## src/rtl/axi4_slave_pkg.sv

```systemverilog
// Shared AXI4 slave types: response encoding and the response-scheduler FSM states.
package axi4_slave_pkg;

  typedef enum logic [1:0] {
    OKAY   = 2'b00,
    EXOKAY = 2'b01,
    SLVERR = 2'b10,
    DECERR = 2'b11
  } resp_t;

  typedef enum logic [0:0] {
    B_IDLE  = 1'b0,
    B_VALID = 1'b1
  } bsched_state_t;

  // A decode error outranks a slave error; EXOKAY is never produced here.
  function automatic resp_t resp_encode(input logic decerr, input logic slverr);
    resp_t r;
    if (decerr) begin
      r = DECERR;
    end else if (slverr) begin
      r = SLVERR;
    end else begin
      r = OKAY;
    end
    return r;
  endfunction

endpackage

```

## src/rtl/axi4_slave_resp_queue.sv

```systemverilog
// Storage for outstanding write responses: {id, decerr, slverr} per entry.
// Write port fills a fresh entry on AW, update port records slverr on wlast.
// The read port looks at the post-update contents so the scheduler can load
// an entry that is being written or completed in the same cycle.
module axi4_slave_resp_queue
  import axi4_slave_pkg::*;
#(
  parameter int ID_WIDTH = 4,
  parameter int DEPTH    = 4
) (
  input  logic                       clk,
  input  logic                       rst,
  input  logic                       wr_en,
  input  logic [$clog2(DEPTH)-1:0]   wr_idx,
  input  logic [ID_WIDTH-1:0]        wr_id,
  input  logic                       wr_decerr,
  input  logic                       up_en,
  input  logic [$clog2(DEPTH)-1:0]   up_idx,
  input  logic                       up_slverr,
  input  logic [$clog2(DEPTH)-1:0]   rd_idx,
  output logic [ID_WIDTH-1:0]        rd_id,
  output resp_t                      rd_resp
);

  logic [ID_WIDTH-1:0] id_q     [DEPTH];
  logic [ID_WIDTH-1:0] id_d     [DEPTH];
  logic                decerr_q [DEPTH];
  logic                decerr_d [DEPTH];
  logic                slverr_q [DEPTH];
  logic                slverr_d [DEPTH];

  // Next array contents; the update port is applied last so a same-cycle
  // push and completion of one slot keeps the new slverr.
  always_comb begin
    id_d     = id_q;
    decerr_d = decerr_q;
    slverr_d = slverr_q;
    if (wr_en) begin
      id_d[wr_idx]     = wr_id;
      decerr_d[wr_idx] = wr_decerr;
      slverr_d[wr_idx] = 1'b0;
    end else begin
      id_d[wr_idx]     = id_q[wr_idx];
    end
    if (up_en) begin
      slverr_d[up_idx] = up_slverr;
    end else begin
      slverr_d[up_idx] = slverr_d[up_idx];
    end
  end

  // Entry storage registers.
  always_ff @(posedge clk or negedge rst) begin
    if (!rst) begin
      for (int i = 0; i < DEPTH; i++) begin
        id_q[i]     <= '0;
        decerr_q[i] <= 1'b0;
        slverr_q[i] <= 1'b0;
      end
    end else begin
      id_q     <= id_d;
      decerr_q <= decerr_d;
      slverr_q <= slverr_d;
    end
  end

  assign rd_id   = id_d[rd_idx];
  assign rd_resp = resp_encode(decerr_d[rd_idx], slverr_d[rd_idx]);

endmodule

```

## src/rtl/axi4_slave_bresp_scheduler.sv

```systemverilog
// AXI4 slave B-channel scheduler: tracks outstanding writes in AW order,
// marks them complete on wlast, and issues one B response per burst.
module axi4_slave_bresp_scheduler
  import axi4_slave_pkg::*;
#(
  parameter int ID_WIDTH = 4,
  parameter int DEPTH    = 4
) (
  input  logic                     clk,
  input  logic                     rst,
  input  logic                     aw_push,
  input  logic [ID_WIDTH-1:0]      aw_id,
  input  logic                     aw_decerr,
  input  logic                     w_done,
  input  logic                     w_slverr,
  input  logic                     bready,
  output logic                     bvalid,
  output logic [ID_WIDTH-1:0]      bid,
  output logic [1:0]               bresp,
  output logic                     aw_full,
  output logic [$clog2(DEPTH):0]   outstanding,
  output logic [1:0]               err_sticky
);

  localparam int PTR_W = $clog2(DEPTH) + 1;
  localparam int IDX_W = $clog2(DEPTH);
  localparam logic [PTR_W-1:0] PTR_ONE   = {{(PTR_W-1){1'b0}}, 1'b1};
  localparam logic [PTR_W-1:0] PTR_DEPTH = PTR_W'(DEPTH);

  // Pointers carry one extra MSB so full and empty are distinguishable.
  logic [PTR_W-1:0] wr_ptr_q, wr_ptr_d;
  logic [PTR_W-1:0] dn_ptr_q, dn_ptr_d;
  logic [PTR_W-1:0] rd_ptr_q, rd_ptr_d;
  logic [1:0]       err_q, err_d;

  bsched_state_t       state_q, state_d;
  logic                bvalid_q, bvalid_d;
  logic [ID_WIDTH-1:0] bid_q, bid_d;
  resp_t               bresp_q, bresp_d;

  logic [PTR_W-1:0]    outstanding_s;
  logic [PTR_W-1:0]    completed_s;
  logic [PTR_W-1:0]    completed_next_s;
  logic [PTR_W-1:0]    open_s;
  logic                full_s;
  logic                push_ok_s;
  logic                w_ok_s;
  logic                b_hs_s;
  logic [ID_WIDTH-1:0] q_rd_id_s;
  resp_t               q_rd_resp_s;

  assign outstanding_s    = wr_ptr_q - rd_ptr_q;
  assign completed_s      = dn_ptr_q - rd_ptr_q;
  assign open_s           = wr_ptr_q - dn_ptr_q;
  assign full_s           = (outstanding_s == PTR_DEPTH);
  assign push_ok_s        = aw_push & ~full_s;
  assign w_ok_s           = w_done & ((open_s != '0) | push_ok_s);
  assign b_hs_s           = bvalid_q & bready;
  assign completed_next_s = dn_ptr_d - rd_ptr_d;

  // Pointer advance and sticky protocol-error capture.
  always_comb begin
    err_d = err_q;
    if (push_ok_s) begin
      wr_ptr_d = wr_ptr_q + PTR_ONE;
    end else begin
      wr_ptr_d = wr_ptr_q;
    end
    if (w_ok_s) begin
      dn_ptr_d = dn_ptr_q + PTR_ONE;
    end else begin
      dn_ptr_d = dn_ptr_q;
    end
    if (b_hs_s) begin
      rd_ptr_d = rd_ptr_q + PTR_ONE;
    end else begin
      rd_ptr_d = rd_ptr_q;
    end
    if (aw_push && full_s) begin
      err_d[0] = 1'b1;
    end else begin
      err_d[0] = err_q[0];
    end
    if (w_done && !w_ok_s) begin
      err_d[1] = 1'b1;
    end else begin
      err_d[1] = err_q[1];
    end
  end

  // B-channel FSM: loads the head entry and holds it until bready; chains
  // straight into the next completed entry to avoid a bubble.
  always_comb begin
    state_d  = state_q;
    bvalid_d = bvalid_q;
    bid_d    = bid_q;
    bresp_d  = bresp_q;
    case (state_q)
      B_IDLE: begin
        if (completed_s != '0) begin
          state_d  = B_VALID;
          bvalid_d = 1'b1;
          bid_d    = q_rd_id_s;
          bresp_d  = q_rd_resp_s;
        end else begin
          state_d  = B_IDLE;
          bvalid_d = 1'b0;
        end
      end
      B_VALID: begin
        if (bready) begin
          if (completed_next_s != '0) begin
            state_d  = B_VALID;
            bvalid_d = 1'b1;
            bid_d    = q_rd_id_s;
            bresp_d  = q_rd_resp_s;
          end else begin
            state_d  = B_IDLE;
            bvalid_d = 1'b0;
          end
        end else begin
          state_d  = B_VALID;
          bvalid_d = 1'b1;
        end
      end
      default: begin
        state_d  = B_IDLE;
        bvalid_d = 1'b0;
      end
    endcase
  end

  // Pointer, error and B-output registers.
  always_ff @(posedge clk or negedge rst) begin
    if (!rst) begin
      wr_ptr_q <= '0;
      dn_ptr_q <= '0;
      rd_ptr_q <= '0;
      err_q    <= 2'b00;
      state_q  <= B_IDLE;
      bvalid_q <= 1'b0;
      bid_q    <= '0;
      bresp_q  <= OKAY;
    end else begin
      wr_ptr_q <= wr_ptr_d;
      dn_ptr_q <= dn_ptr_d;
      rd_ptr_q <= rd_ptr_d;
      err_q    <= err_d;
      state_q  <= state_d;
      bvalid_q <= bvalid_d;
      bid_q    <= bid_d;
      bresp_q  <= bresp_d;
    end
  end

  axi4_slave_resp_queue #(
    .ID_WIDTH (ID_WIDTH),
    .DEPTH    (DEPTH)
  ) u_queue (
    .clk       (clk),
    .rst       (rst),
    .wr_en     (push_ok_s),
    .wr_idx    (wr_ptr_q[IDX_W-1:0]),
    .wr_id     (aw_id),
    .wr_decerr (aw_decerr),
    .up_en     (w_ok_s),
    .up_idx    (dn_ptr_q[IDX_W-1:0]),
    .up_slverr (w_slverr),
    .rd_idx    (rd_ptr_d[IDX_W-1:0]),
    .rd_id     (q_rd_id_s),
    .rd_resp   (q_rd_resp_s)
  );

  assign bvalid      = bvalid_q;
  assign bid         = bid_q;
  assign bresp       = bresp_q;
  assign aw_full     = full_s;
  assign outstanding = outstanding_s;
  assign err_sticky  = err_q;

endmodule
```

## config.mk

```make
export PLATFORM = ihp-sg13g2
export DESIGN_NAME = axi4_slave_bresp_scheduler
export DESIGN_NICKNAME = d
export VERILOG_FILES = /design/src/rtl/axi4_slave_pkg.sv /design/src/rtl/axi4_slave_resp_queue.sv /design/src/rtl/axi4_slave_bresp_scheduler.sv
export SDC_FILE = /design/constraint.sdc
export NUM_CORES = 1
export LEC_CHECK = 0
export ABC_AREA = 1
export BUFFER_PORTS_ARGS = -buffer_cell sg13g2_buf_2
export CORE_ASPECT_RATIO = 1.25
export CORE_MARGIN = 18
export CORE_UTILIZATION = 53
export CTS_CLUSTER_SIZE = 7
export DETAILED_ROUTE_END_ITERATION = 6
export GPL_ROUTABILITY_DRIVEN = 1
export HOLD_SLACK_MARGIN = 0.15
export PLACE_DENSITY = 0.77
export SYNTH_ARGS = -nofsm -noshare
export SYNTH_HDL_FRONTEND = slang
export SYNTH_SLANG_ARGS = --single-unit
```

## constraint.sdc

```tcl
create_clock -name clk -period 1.9 [get_ports clk]
set_clock_uncertainty 0.2 [all_clocks]
set_input_delay 0.475 -clock clk [delete_from_list [all_inputs] [get_ports clk]]
set_output_delay 0.475 -clock clk [all_outputs]
set_load 0.01 [all_outputs]
```

### Word-level counts from Yosys, hierarchy flattened

Index checks and enable logic that the tools add are counted.

| storage, ports and cells | value |
|---|---|
| flip-flop bits (word level) | 42 |
| input port bits | 11 |
| word-level logic and storage cells | 102 |

| cells by class | value |
|---|---|
| add/subtract/negate cells | 7 |
| magnitude comparators | 5 |
| equal/unequal tests | 4 |
| mux-type cells | 46 |
| bitwise logic cells | 11 |
| reduce and logical (&&, ||, !) cells | 9 |

Operator list:

| cell | number |
|---|---|
| $mux 4 | 11 |
| $bwmux 16 | 2 |
| $bmux 4 s2 | 2 |
| $mux 16 | 1 |
| $bwmux 4 | 3 |
| $sub 3x3->3 | 4 |
| $mux 1 | 11 |
| $mux 2 | 5 |
| $add 3x1->3 const B | 3 |
| $ge 3x3->1 const B | 3 |
| $not 2->3 | 3 |
| $reduce_bool 3->1 | 3 |
| $demux 4 s2 | 1 |
| $pmux 4 s2 | 1 |
| $bmux 1 s2 | 3 |
| $lt 3x1->1 const B | 2 |
| $mux 3 | 2 |
| $and 4x4->4 | 1 |
| $demux 1 s2 | 2 |
| $logic_and 1x1->1 | 4 |
| $ne 2x2->1 const B | 2 |
| $not 4->4 | 1 |
| $pmux 2 s2 | 1 |
| $and 1x1->1 | 3 |
| 7 further kinds | 8 |

### Depth between registers and ports, before layout

Gate-level depths: netlist (run 1).

| depth | value |
|---|---|
| word-level depth | 21 |
| gate-level depth with buffers | 19 |
| depth with buffers taken out | 19 |

### By module

Synthesis (run 1) repeated with hierarchy kept, for this count alone.

| unflattened totals | value |
|---|---|
| cells, all modules | 263 |
| area, all modules | 4,031.4 um2 |

Modules (own cells, without submodules):

| module | times used | cells an instance | area each (um2) |
|---|---|---|---|
| axi4_slave_resp_queue | 1 | 143 | 2,166.2 |
| axi4_slave_bresp_scheduler | 1 | 120 | 1,865.1 |

### Least setup slack after synthesis (run 1)

No wires, ideal clock.

| timing path | value |
|---|---|
| path type | reg2reg |
| start point | register wr_ptr_q[0] |
| end point | register bresp_q[1], in the netlist bresp[1] |
| data arrival time | 1.502 ns |
| data required time | 1.581 ns |
| setup slack | 0.078 ns |
| stages on the path, launching flop included | 16 |
| path buffers | 1 |
| clock period less this slack | 1.822 ns |
| cells stage by stage | dfrbpq_1 -> buf_16 -> xor2_1 -> nor2_2 -> nand3_1 -> nand2_2 -> nand2_2 -> nand3_1 -> nor2_2 -> nand2_2 -> nand3_1 -> nand2_2 -> nand2_2 -> nand3_1 -> nand2_1 -> nand2_1 |

RTL lines:

| what | RTL line | RTL |
|---|---|---|
| start, declared | axi4_slave_bresp_scheduler.sv:31 | `logic [PTR_W-1:0] wr_ptr_q, wr_ptr_d;` |
| start signal, assigned | axi4_slave_bresp_scheduler.sv:145 | `wr_ptr_q <= wr_ptr_d;` |
| $sub 3x3->3 * | axi4_slave_bresp_scheduler.sv:52 | `assign outstanding_s = wr_ptr_q - rd_ptr_q;` |
| via outstanding[0] | axi4_slave_bresp_scheduler.sv:21 | `output logic [$clog2(DEPTH):0] outstanding,` |
| $eq 3x3->1 * | axi4_slave_bresp_scheduler.sv:55 | `assign full_s = (outstanding_s == PTR_DEPTH);` |
| $not 1->1 * | axi4_slave_bresp_scheduler.sv:56 | `assign push_ok_s = aw_push & ~full_s;` |
| $and 1x1->1 * | axi4_slave_bresp_scheduler.sv:56 |  |
| $mux 4 | axi4_slave_resp_queue.sv:38 | `if (wr_en) begin` |
| $bmux 1 s2 | axi4_slave_resp_queue.sv:48 | `slverr_d[up_idx] = slverr_d[up_idx];` |
| $mux 1 (implied by the code) (2 in a row) | axi4_slave_resp_queue.sv:48 |  |
| $bwmux 4 | axi4_slave_resp_queue.sv:48 |  |
| $mux 4 | axi4_slave_resp_queue.sv:45 | `if (up_en) begin` |
| $bmux 1 s2 | axi4_slave_resp_queue.sv:68 | `assign rd_resp = resp_encode(decerr_d[rd_idx], slverr_d[rd_idx]);` |
| $mux 1 (implied by the code) (2 in a row) | axi4_slave_resp_queue.sv:68 |  |
| $mux 2 | axi4_slave_pkg.sv:21 | `end else if (slverr) begin` |
| $mux 2 | axi4_slave_pkg.sv:19 | `if (decerr) begin` |
| $mux 2 | axi4_slave_bresp_scheduler.sv:112 | `if (completed_next_s != '0) begin` |
| $mux 2 | axi4_slave_bresp_scheduler.sv:111 | `if (bready) begin` |
| $pmux 2 s2 | axi4_slave_bresp_scheduler.sv:98 | `case (state_q)` |
| end signal, assigned | axi4_slave_bresp_scheduler.sv:152 | `bresp_q <= bresp_d;` |
| end, declared | axi4_slave_bresp_scheduler.sv:39 | `resp_t bresp_q, bresp_d;` |

The timed path passes the listed nets; every way through them passes the cells marked *. The select of a mux whose other input is x is not followed.
A chain may end at the register's enable or synchronous reset.

### Worst setup path after layout (run 1)

| timing path | value |
|---|---|
| start point | register wr_ptr_q[1] |
| end point | register bid_q[3], in the netlist bid[3] |

RTL lines:

| what | RTL line | RTL |
|---|---|---|
| $sub 3x3->3 | axi4_slave_bresp_scheduler.sv:52 |  |
| $eq 3x3->1 | axi4_slave_bresp_scheduler.sv:55 |  |
| $not 1->1 | axi4_slave_bresp_scheduler.sv:56 |  |
| $and 1x1->1 | axi4_slave_bresp_scheduler.sv:56 |  |
| $or 1x1->1 * | axi4_slave_bresp_scheduler.sv:57 | `assign w_ok_s = w_done & ((open_s != '0) \| push_ok_s);` |
| $and 1x1->1 * | axi4_slave_bresp_scheduler.sv:57 |  |
| $mux 3 * | axi4_slave_bresp_scheduler.sv:69 | `if (w_ok_s) begin` |
| via dn_ptr_d[1] | axi4_slave_bresp_scheduler.sv:32 | `logic [PTR_W-1:0] dn_ptr_q, dn_ptr_d;` |
| $sub 3x3->3 * | axi4_slave_bresp_scheduler.sv:59 | `assign completed_next_s = dn_ptr_d - rd_ptr_d;` |
| $reduce_bool 3->1 * | axi4_slave_bresp_scheduler.sv:112 |  |
| $ne 2x1->1 (no line) * | -- |  |
| $reduce_and 3->1 (no line) * | -- |  |
| end signal, assigned | axi4_slave_bresp_scheduler.sv:151 | `bid_q <= bid_d;` |
| end, declared | axi4_slave_bresp_scheduler.sv:38 | `logic [ID_WIDTH-1:0] bid_q, bid_d;` |

Marked as above.

==> summary by stage, run 1 <==
Synth
The synthesized design devotes to its leading area cell type 48.4% of total area. The count of distinct cell types in the synthesized netlist is 25. By count the netlist is led by sg13g2_nand2_1, sg13g2_nand3_1, sg13g2_dfrbpq_1. The sequential-to-total area share from yosys stat is 48.4%.

The number of register bits inferred by synthesis is 42. Synthesis produced 296 cells. Ranked by total cell area, the synthesized netlist is headed by sg13g2_dfrbpq_1, sg13g2_nand2_1, sg13g2_nand3_1, sg13g2_inv_1, sg13g2_nand4_1. The primary flip-flop cell chosen by synthesis mapping is sg13g2_dfrbpq_1. The cell taking the most area after synthesis is sg13g2_dfrbpq_1. The most common cell in the synthesized netlist is sg13g2_nand2_1. For this run, the number of Yosys warnings is 1.

Each instance of the synthesized netlist takes up on average 14.4 um^2. After synthesis the cells add up to 4250 um^2. The number of nets in the synthesized netlist is 307.

STA
The number of setup violations in the final report is 0. The final total negative setup slack is 0 ns. The final count of pins violating max slew came to 0. The slew at the pin with the worst max-slew slack is 0.321 ns. The final critical path time including I/O delays and setup is 1.90 ns.

The final period utilization is 99.9%. The max-fanout violation count is 0. The worst slew margin relative to its limit is 87.2%.

The timing-limited maximum frequency is 527 MHz. Setup repair after global routing could not meet its margin everywhere. The final count of hold timing violations is 0.

Detailed routing
The count of nets left with antenna violations once routing finished came out at 0. The count of vias placed by the detailed router is 2427. In the final routing, the length of wire on Metal2 measures 5210 um.

After the first detailed-routing iteration, the DRC count stood at 132. The routed length on Metal3 is 3380 um. Using the TritonRoute via totals, the vias-per-cell ratio works out to 5.86. Detailed routing placed a total of 582 um of wire on Metal4. After detailed routing, the average wire length per cell comes to 22.2 um. In the routed design, unresolved DRC markers number 0.

The pre-antenna-repair detailed-routing pass consisted of 4 iterations. After detailed routing, the total wire length is 9170 um.

Critical path
The endpoint of the worst register-to-register path is bid[3]. Setup slack on the worst reg-to-reg path comes out at 0.003 ns. Measured in cells, the most critical reg-to-reg path has a length of 19. STA puts the critical path data arrival time at 1.81 ns. The launching instance or port of the critical path is wr_ptr_q[1]. STA classifies the critical path startpoint as a register. The largest stage delay on the critical path is 0.22 ns.

For this design, the slowest cell found on the critical path is sg13g2_dfrbpq_2. Counting stages on the worst path, the most repeated cell is sg13g2_nand2_2. The critical path capture point type is a register. In this run the worst path has a maximum fanout of 4. The signal on the critical path passes through buf_8 -> nor2_2 -> o21ai_1 -> nand2_1 -> nand3_1 -> nand2_2 -> nand2_2 -> nand3_1 -> buf_1 -> nand2_2 -> nand2_2 -> nand2_2 -> nand2_2 -> nor2_2 -> nand2_2 -> nand3_1 -> buf_2 -> nand2_1 -> nand2_1.

The startpoint of the worst-slack reg-to-reg timing path is wr_ptr_q[1]. For the worst setup path, the data required time is 1.81 ns. The worst setup path endpoint is bid[3]. The critical setup path kind is register to register.

Floorplan
The number of standard-cell rows in the floorplan is 26. The area of the die is 15800 um^2. The I/O pin count is 24. The die height is 136 um. The width of the die is 116 um.

For this floorplan the total number of well-tap instances is 0. The effective utilization at floorplan is 54.3%. The total area inside the core boundary comes to 7830 um^2.

Global routing
The first-pass GRT wire length is 14200 um. Summed over all layers, the global routing overflow is 0. The initial antenna violation count came to 0.

The number of global-route vias before repair is 2308. Entering global routing, the biggest net connects 9 pins. Global routing used 8.14% of the available tracks across all layers.

Layout
The area overhead of the layout relative to synthesis is 33.3%. Registers take 2070 um^2. Fill cells in the final layout number 355. At the end of the flow, the number of nets in the layout was 421. The count of cells in the finished layout, fillers not included, comes to 414.

The area used by multi-input combinational logic is 2060 um^2. The fraction of final layout cells with drive strength greater than 1 is 26.8%. The number of antenna diodes in the final layout is 0.

Flow run
The number of violations of the max-capacitance limit is 0.

Place
The half-perimeter wire length after placement is 6170 um. The placed cell count is 354. The congestion estimate from routability-driven global placement came to 0.472. The count of input and output buffers is 23.

Hold path
The path class of the tightest hold or removal check is register to register. The worst hold path startpoint is u_queue.decerr_q[0].

Run status
The flow ran to the end, and the final reports show no timing, DRC or antenna violations.

Clock tree
The number of levels in the clock H-tree is 3. The later pin in the worst-skew pair is clocked with a latency of 0.23 ns. The longest clock path from root to sink contains 2 buffers.

The CTS tree is done. Clock-pin slew was measured on the worst setup and hold paths at 0.04 ns. The master cell of the clock root buffer is sg13g2_buf_4. The CTS sink count is 42.

The number of buffers added by the clock tree synthesis step is 9.

Power
For this design the ratio of total power to cell area is 878 nW/um^2. The post-layout total power is 4.97 mW. The leakage power summed over all cells is 179 nW.

The maximum vdd drop is 9720 uV.
-- where the power goes --
part | switching (mW) | internal (mW)
Sequential | 0.153 | 1.79
Combinational | 1.38 | 1.26
Clock | 0.212 | 0.184
-- metrics by stage --
| stage | util [%] | instance area, um^2 | setup WS, ns | hold WS, ns |
|---|---|---|---|---|
| after global placement | 60.2 | 4720 | -0.0208 | 0.0711 |
| after detailed placement | 60.2 | 4720 | -0.0425 | 0.0737 |
| after CTS | 67.8 | 5310 | 0.00251 | 0.169 |
| after global routing | 72.3 | 5660 | -0.124 | 0.199 |
| final | 72.3 | 5660 | 0.00284 | 0.166 |
| after floorplan | - | 4250 | 0.0784 | 0.0674 |
-- registers in the layout, indices dropped and copies added (netlist names) --
register,cells
bid,4
bresp,2
bvalid,1
dn_ptr_q,3
err_sticky,2
rd_ptr_q,3
u_queue.decerr_q,4
u_queue.id_q,16
u_queue.slverr_q,4
wr_ptr_q,3
-- placed cells by master (no fill, tap or decap), types with 8 or more instances in the layout --
cell,Yosys,final
sg13g2_buf_1,3,44
sg13g2_nand3_1,44,44
sg13g2_buf_4,0,10
sg13g2_nand2_1,103,75
sg13g2_inv_1,26,27
sg13g2_buf_8,0,8
sg13g2_dfrbpq_1,42,37
sg13g2_nand4_1,11,11
sg13g2_dlygate4sd3_1,0,24
sg13g2_buf_2,0,30
sg13g2_nand2_2,10,38
sg13g2_o21ai_1,10,10
-- routing by layer --
| metal | up-vias | global-route usage [%] | part of all wire [%] |
|---|---|---|---|
| Metal5 | - | 0 | 0 |
| Metal4 | 0 | 0 | 6.3 |
| Metal3 | 106 | 10.5 | 37 |
| Metal2 | 1094 | 24.3 | 57 |
| Metal1 | 1227 | - | - |
-- how the worst min path moves through the flow --
stage | cells after the start | endpoint | slack, ns
after floorplan | 2 | u_queue.decerr_q[1] | 0.07
after global placement | 1 | err_sticky[0] | 0.07
after detailed placement | 2 | err_sticky[1] | 0.07
after CTS | 3 | u_queue.decerr_q[0] | 0.17
after global routing | 3 | u_queue.slverr_q[3] | 0.20
final | 3 | u_queue.decerr_q[0] | 0.17
-- logic make-up after synthesis --
kind of cell,Yosys count,synth area share [%]
AOI/OAI and AO/OA,13,2.99
xor gates and xnor gates,12,4.10
buffers and inverters,34,5.76
DFF,42,48.4
and+or+nand+nor,195,38.7
-- critical path, delay by kind of cell (launching register included) --
family | cells | cell delay [ns]
AND/OR/NAND/NOR | 15 | 0.94
buffers and inverters | 3 | 0.30
flip-flops | 1 | 0.22
AO/OA/AOI/OAI | 1 | 0.10
-- cell type report --
class	count	area share (%)
Inverter	30	3.30
Sequential cell	42	36.5
Clock inverter	6	0.577
Multi-Input combinational cell	220	36.4
Timing Repair Buffer	107	21.0
Clock buffer	9	2.31
-- repair_timing --
item,4_1_cts,5_1_grt
hold buffers,24,0
setup buffers,4,18
setup endpoints to repair,5,8
resized for setup,1,50
endpoints found under the hold margin,24,0
pin swaps,0,31
No activity file was read; power rests on OpenSTA's default activity.
==> inputs of run 2 (changes only) <==
--- a/config.mk
+++ b/config.mk
@@ -9,7 +9,7 @@
 export BUFFER_PORTS_ARGS = -buffer_cell sg13g2_buf_2
 export CORE_ASPECT_RATIO = 1.25
 export CORE_MARGIN = 18
-export CORE_UTILIZATION = 53
+export CORE_UTILIZATION = 55
 export CTS_CLUSTER_SIZE = 7
 export DETAILED_ROUTE_END_ITERATION = 6
 export GPL_ROUTABILITY_DRIVEN = 1
==> constraint.sdc (replaced) <==
create_clock -name clk -period 2 [get_ports clk]
set_clock_uncertainty 0.2 [all_clocks]
set_input_delay 0.5 -clock clk [delete_from_list [all_inputs] [get_ports clk]]
set_output_delay 0.5 -clock clk [all_outputs]
set_load 0.01 [all_outputs]
==> run 2 against run 1 <==
Against the previous run:
- non-clock buffer count shrank 33
- via count shrank 6.9%
- critical endpoint is now bresp[0]
- first-iteration DRC count grew 27%
- setup slack gained 0.089 ns
- maximum frequency shrank 0.59%
- wire length shrank 10%
==> summary by stage, run 2 (synthesis results as in run 1) <==
Run status
The run finished with clean final reports.

Layout
After filler insertion, the fill cell instance count of the layout stands at 365. The top cell types in the final layout, fill and taps aside, are sg13g2_nand2_1, sg13g2_nand3_1, sg13g2_dfrbpq_1. The final cell area excluding filler cells is 5190 um^2.

The final layout contains 388 nets. The register bank with the most flops is u_queue.id_q. The antenna cell count is 0. Compared with the post-synthesis result, the final layout area differs by 22.2%. The fraction of final layout cells with drive strength greater than 1 is 18.4%. The number of flip-flops in the largest register is 16. Leaving out fill and tap cells, the most frequent cell in the layout is sg13g2_nand2_1.

STA
The final count of pins violating max slew came to 0. For the final routed database, the setup TNS stands at 0 ns. The slew at the pin with the worst max-slew slack is 0.311 ns.

The worst slew margin relative to its limit is 87.6%. Across all hold checks on the routed design, the worst slack comes to 0.165 ns. The final critical path time including I/O delays and setup is 1.91 ns. The final count of hold timing violations is 0. Setup slack closes at 0.0915 ns.

In the finished design, the share of the clock period the worst path needs comes to 95.4%. The max-fanout violation count came to 0. The number of setup violations in the final report is 0. For this run, the top clock speed supported by timing is 524 MHz.

Floorplan
The width of the die is 115 um. For this configuration, the core starts out at a cell density of 57.5%. For this design the top-level I/O count stands at 24. The number of well taps is 0. The area of the die is 15400 um^2. The core area is 7390 um^2. The die height is 134 um. In this run the core area contains 25 standard-cell rows.

Hold path
The classification of the worst-slack hold path is register to register.

Clock tree
The clock drives 42 sinks. The maximum buffer depth of the clock tree is 2. After clock tree synthesis, the clock-pin slew on the worst setup and hold paths is 0.04 ns.

The number of levels in the clock H-tree is 3. TritonCTS built the clock tree. The tree is rooted in a sg13g2_buf_4. The number of buffers added by the clock tree synthesis step is 9. The later pin in the worst-skew pair is clocked with a latency of 0.23 ns.

Global routing
The initial antenna violation count is 0. Global routing consumed, over all layers together, 7.82% of the routing resources. The global-route congestion overflow total is 0. Entering global routing, the biggest net connects 9 pins.

The number of global-route vias before repair is 2187. The first global-routing pass estimated 13100 um of wire.

Detailed routing
The first-pass detailed-route iteration total is 4. The routed length on Metal4 is 406 um. After detailed routing, the total wire length is 8230 um. The number of DRC violations after detailed-routing iteration 0 is 167.

After detailed routing, the average wire length per cell comes to 21.6 um. Wire segments on Metal3 add up to 3200 um in the final route. The post-route Metal2 wirelength is 4620 um.

The number of antenna-violating nets in the routed design is 0. In the routed design, unresolved DRC markers number 0. The count of vias placed by the detailed router is 2260. The highest metal layer carrying signal wires in the routed design is Metal4.

The mean number of vias per cell is 5.93.

Critical path
The largest single stage delay on the critical path is 0.22 ns. Tracing the worst setup path back leads to its startpoint at rd_ptr_q[0]. In this run the worst path has a maximum fanout of 6. The required time reported for the critical path endpoint is 1.91 ns. The number of logic stages on the critical path including buffering is 16. The critical setup path kind is register to register.

The critical path capture point type is a register. The setup slack of the worst register-to-register path is 0.09 ns. The signal arrival time at the worst endpoint is 1.82 ns. The cell type group with the largest total delay on the critical path is simple AND/OR/NAND/NOR gates. In this run the critical register-to-register path is launched from rd_ptr_q[0].

The endpoint of the worst register-to-register path is bresp[0]. The worst setup path endpoint is bresp[0]. For this design, the slowest cell found on the critical path is sg13g2_dfrbpq_2. STA classifies the critical path startpoint as a register.

The critical path buffer and inverter count is 2. Among the stages of the critical path, the cell type that occurs most often is sg13g2_nand3_1. The signal on the critical path passes through inv_1 -> nor2_1 -> o21ai_1 -> nand2_1 -> nand3_1 -> nand2_2 -> nand2_2 -> nand3_1 -> nand3_1 -> nand3_1 -> nor2_2 -> nand2_2 -> nand3_1 -> buf_4 -> nand2_1 -> nand2_1.

The number of cells on the worst reg-to-reg path is 16.

Place
The HPWL after detailed placement is 6030 um. OpenSTA, run right after detailed placement, puts the worst setup slack at 0.0334 ns. The placed instances occupy a cell area of 4550 um^2. Input and output buffers added on the ports amount to 23. Routability-driven placement finished with a final weighted congestion of 0.467.

Power
Power spread over the standard cell area amounts to 830 nW/um^2. Overall power consumption after layout is estimated at 4.31 mW. The maximum vdd drop is 12600 uV. The leakage power summed over all cells is 169 nW.

Flow run
Across the run, the number of max-cap violations was 0.
-- run 2: metal layers --
metal	up-vias	GRT usage (%)
Metal1	1161	-
Metal2	1030	21.5
Metal3	69	10.8
Metal4	0	0.152
Metal5	-	0
-- run 2: worst min path at each step --
stage               slack, ns  cells past startpoint                 from                  end
floorplan                0.07                      2  u_queue.decerr_q[1]  u_queue.decerr_q[1]
global placement         0.07                      2        err_sticky[1]        err_sticky[1]
detailed placement       0.08                      1        err_sticky[0]        err_sticky[0]
CTS                      0.16                      3      u_queue.id_q[0]      u_queue.id_q[0]
global route             0.19                      3  u_queue.decerr_q[0]  u_queue.decerr_q[0]
finish                   0.16                      3      u_queue.id_q[0]      u_queue.id_q[0]
-- run 2: through the flow --
| stage | std cells | util [%] |
|---|---|---|
| 2_1_floorplan | 296 | - |
| 3_3_place_gp | 336 | 61.5 |
| 3_5_place_dp | 336 | 61.5 |
| 4_1_cts | 375 | 69.0 |
| 5_1_grt | 381 | 70.2 |
| 6_report | 381 | 70.2 |
-- run 2: cell type report --
type                    instances  area (um^2)  share of cell area, %
multi-input cells             220         1960                   37.7
repair buffers                 74          824                   15.9
clock buffers                   9          131                   2.52
flip-flops and latches         42         2060                   39.8
clock inverters                 6         32.7                  0.629
inverters                      30          181                   3.50
-- run 2: report_power, final --
part	switching, mW	internal [mW]
Combinational	1.16	0.948
Sequential	0.137	1.69
Clock	0.193	0.174
Total	1.49	2.82
-- run 2: worst reg2reg max path, stage by stage, from the launching register on --
cell and delay [ns]:
sg13g2_dfrbpq_2 0.22, sg13g2_inv_1 0.05, sg13g2_nor2_1 0.04, sg13g2_o21ai_1 0.11, sg13g2_nand2_1 0.09, sg13g2_nand3_1 0.09
sg13g2_nand2_2 0.08, sg13g2_nand2_2 0.07, sg13g2_nand3_1 0.16, sg13g2_nand3_1 0.11, sg13g2_nand3_1 0.13, sg13g2_nor2_2 0.08
sg13g2_nand2_2 0.09, sg13g2_nand3_1 0.06, sg13g2_buf_4 0.11, sg13g2_nand2_1 0.06, sg13g2_nand2_1 0.04
-- run 2: what timing repair did --
action                                 4_1_cts  5_1_grt
setup endpoints to repair                    0        6
setup buffers                                0        6
hold buffers                                24        0
gates resized for setup                      0       12
endpoints found under the hold margin       24        0
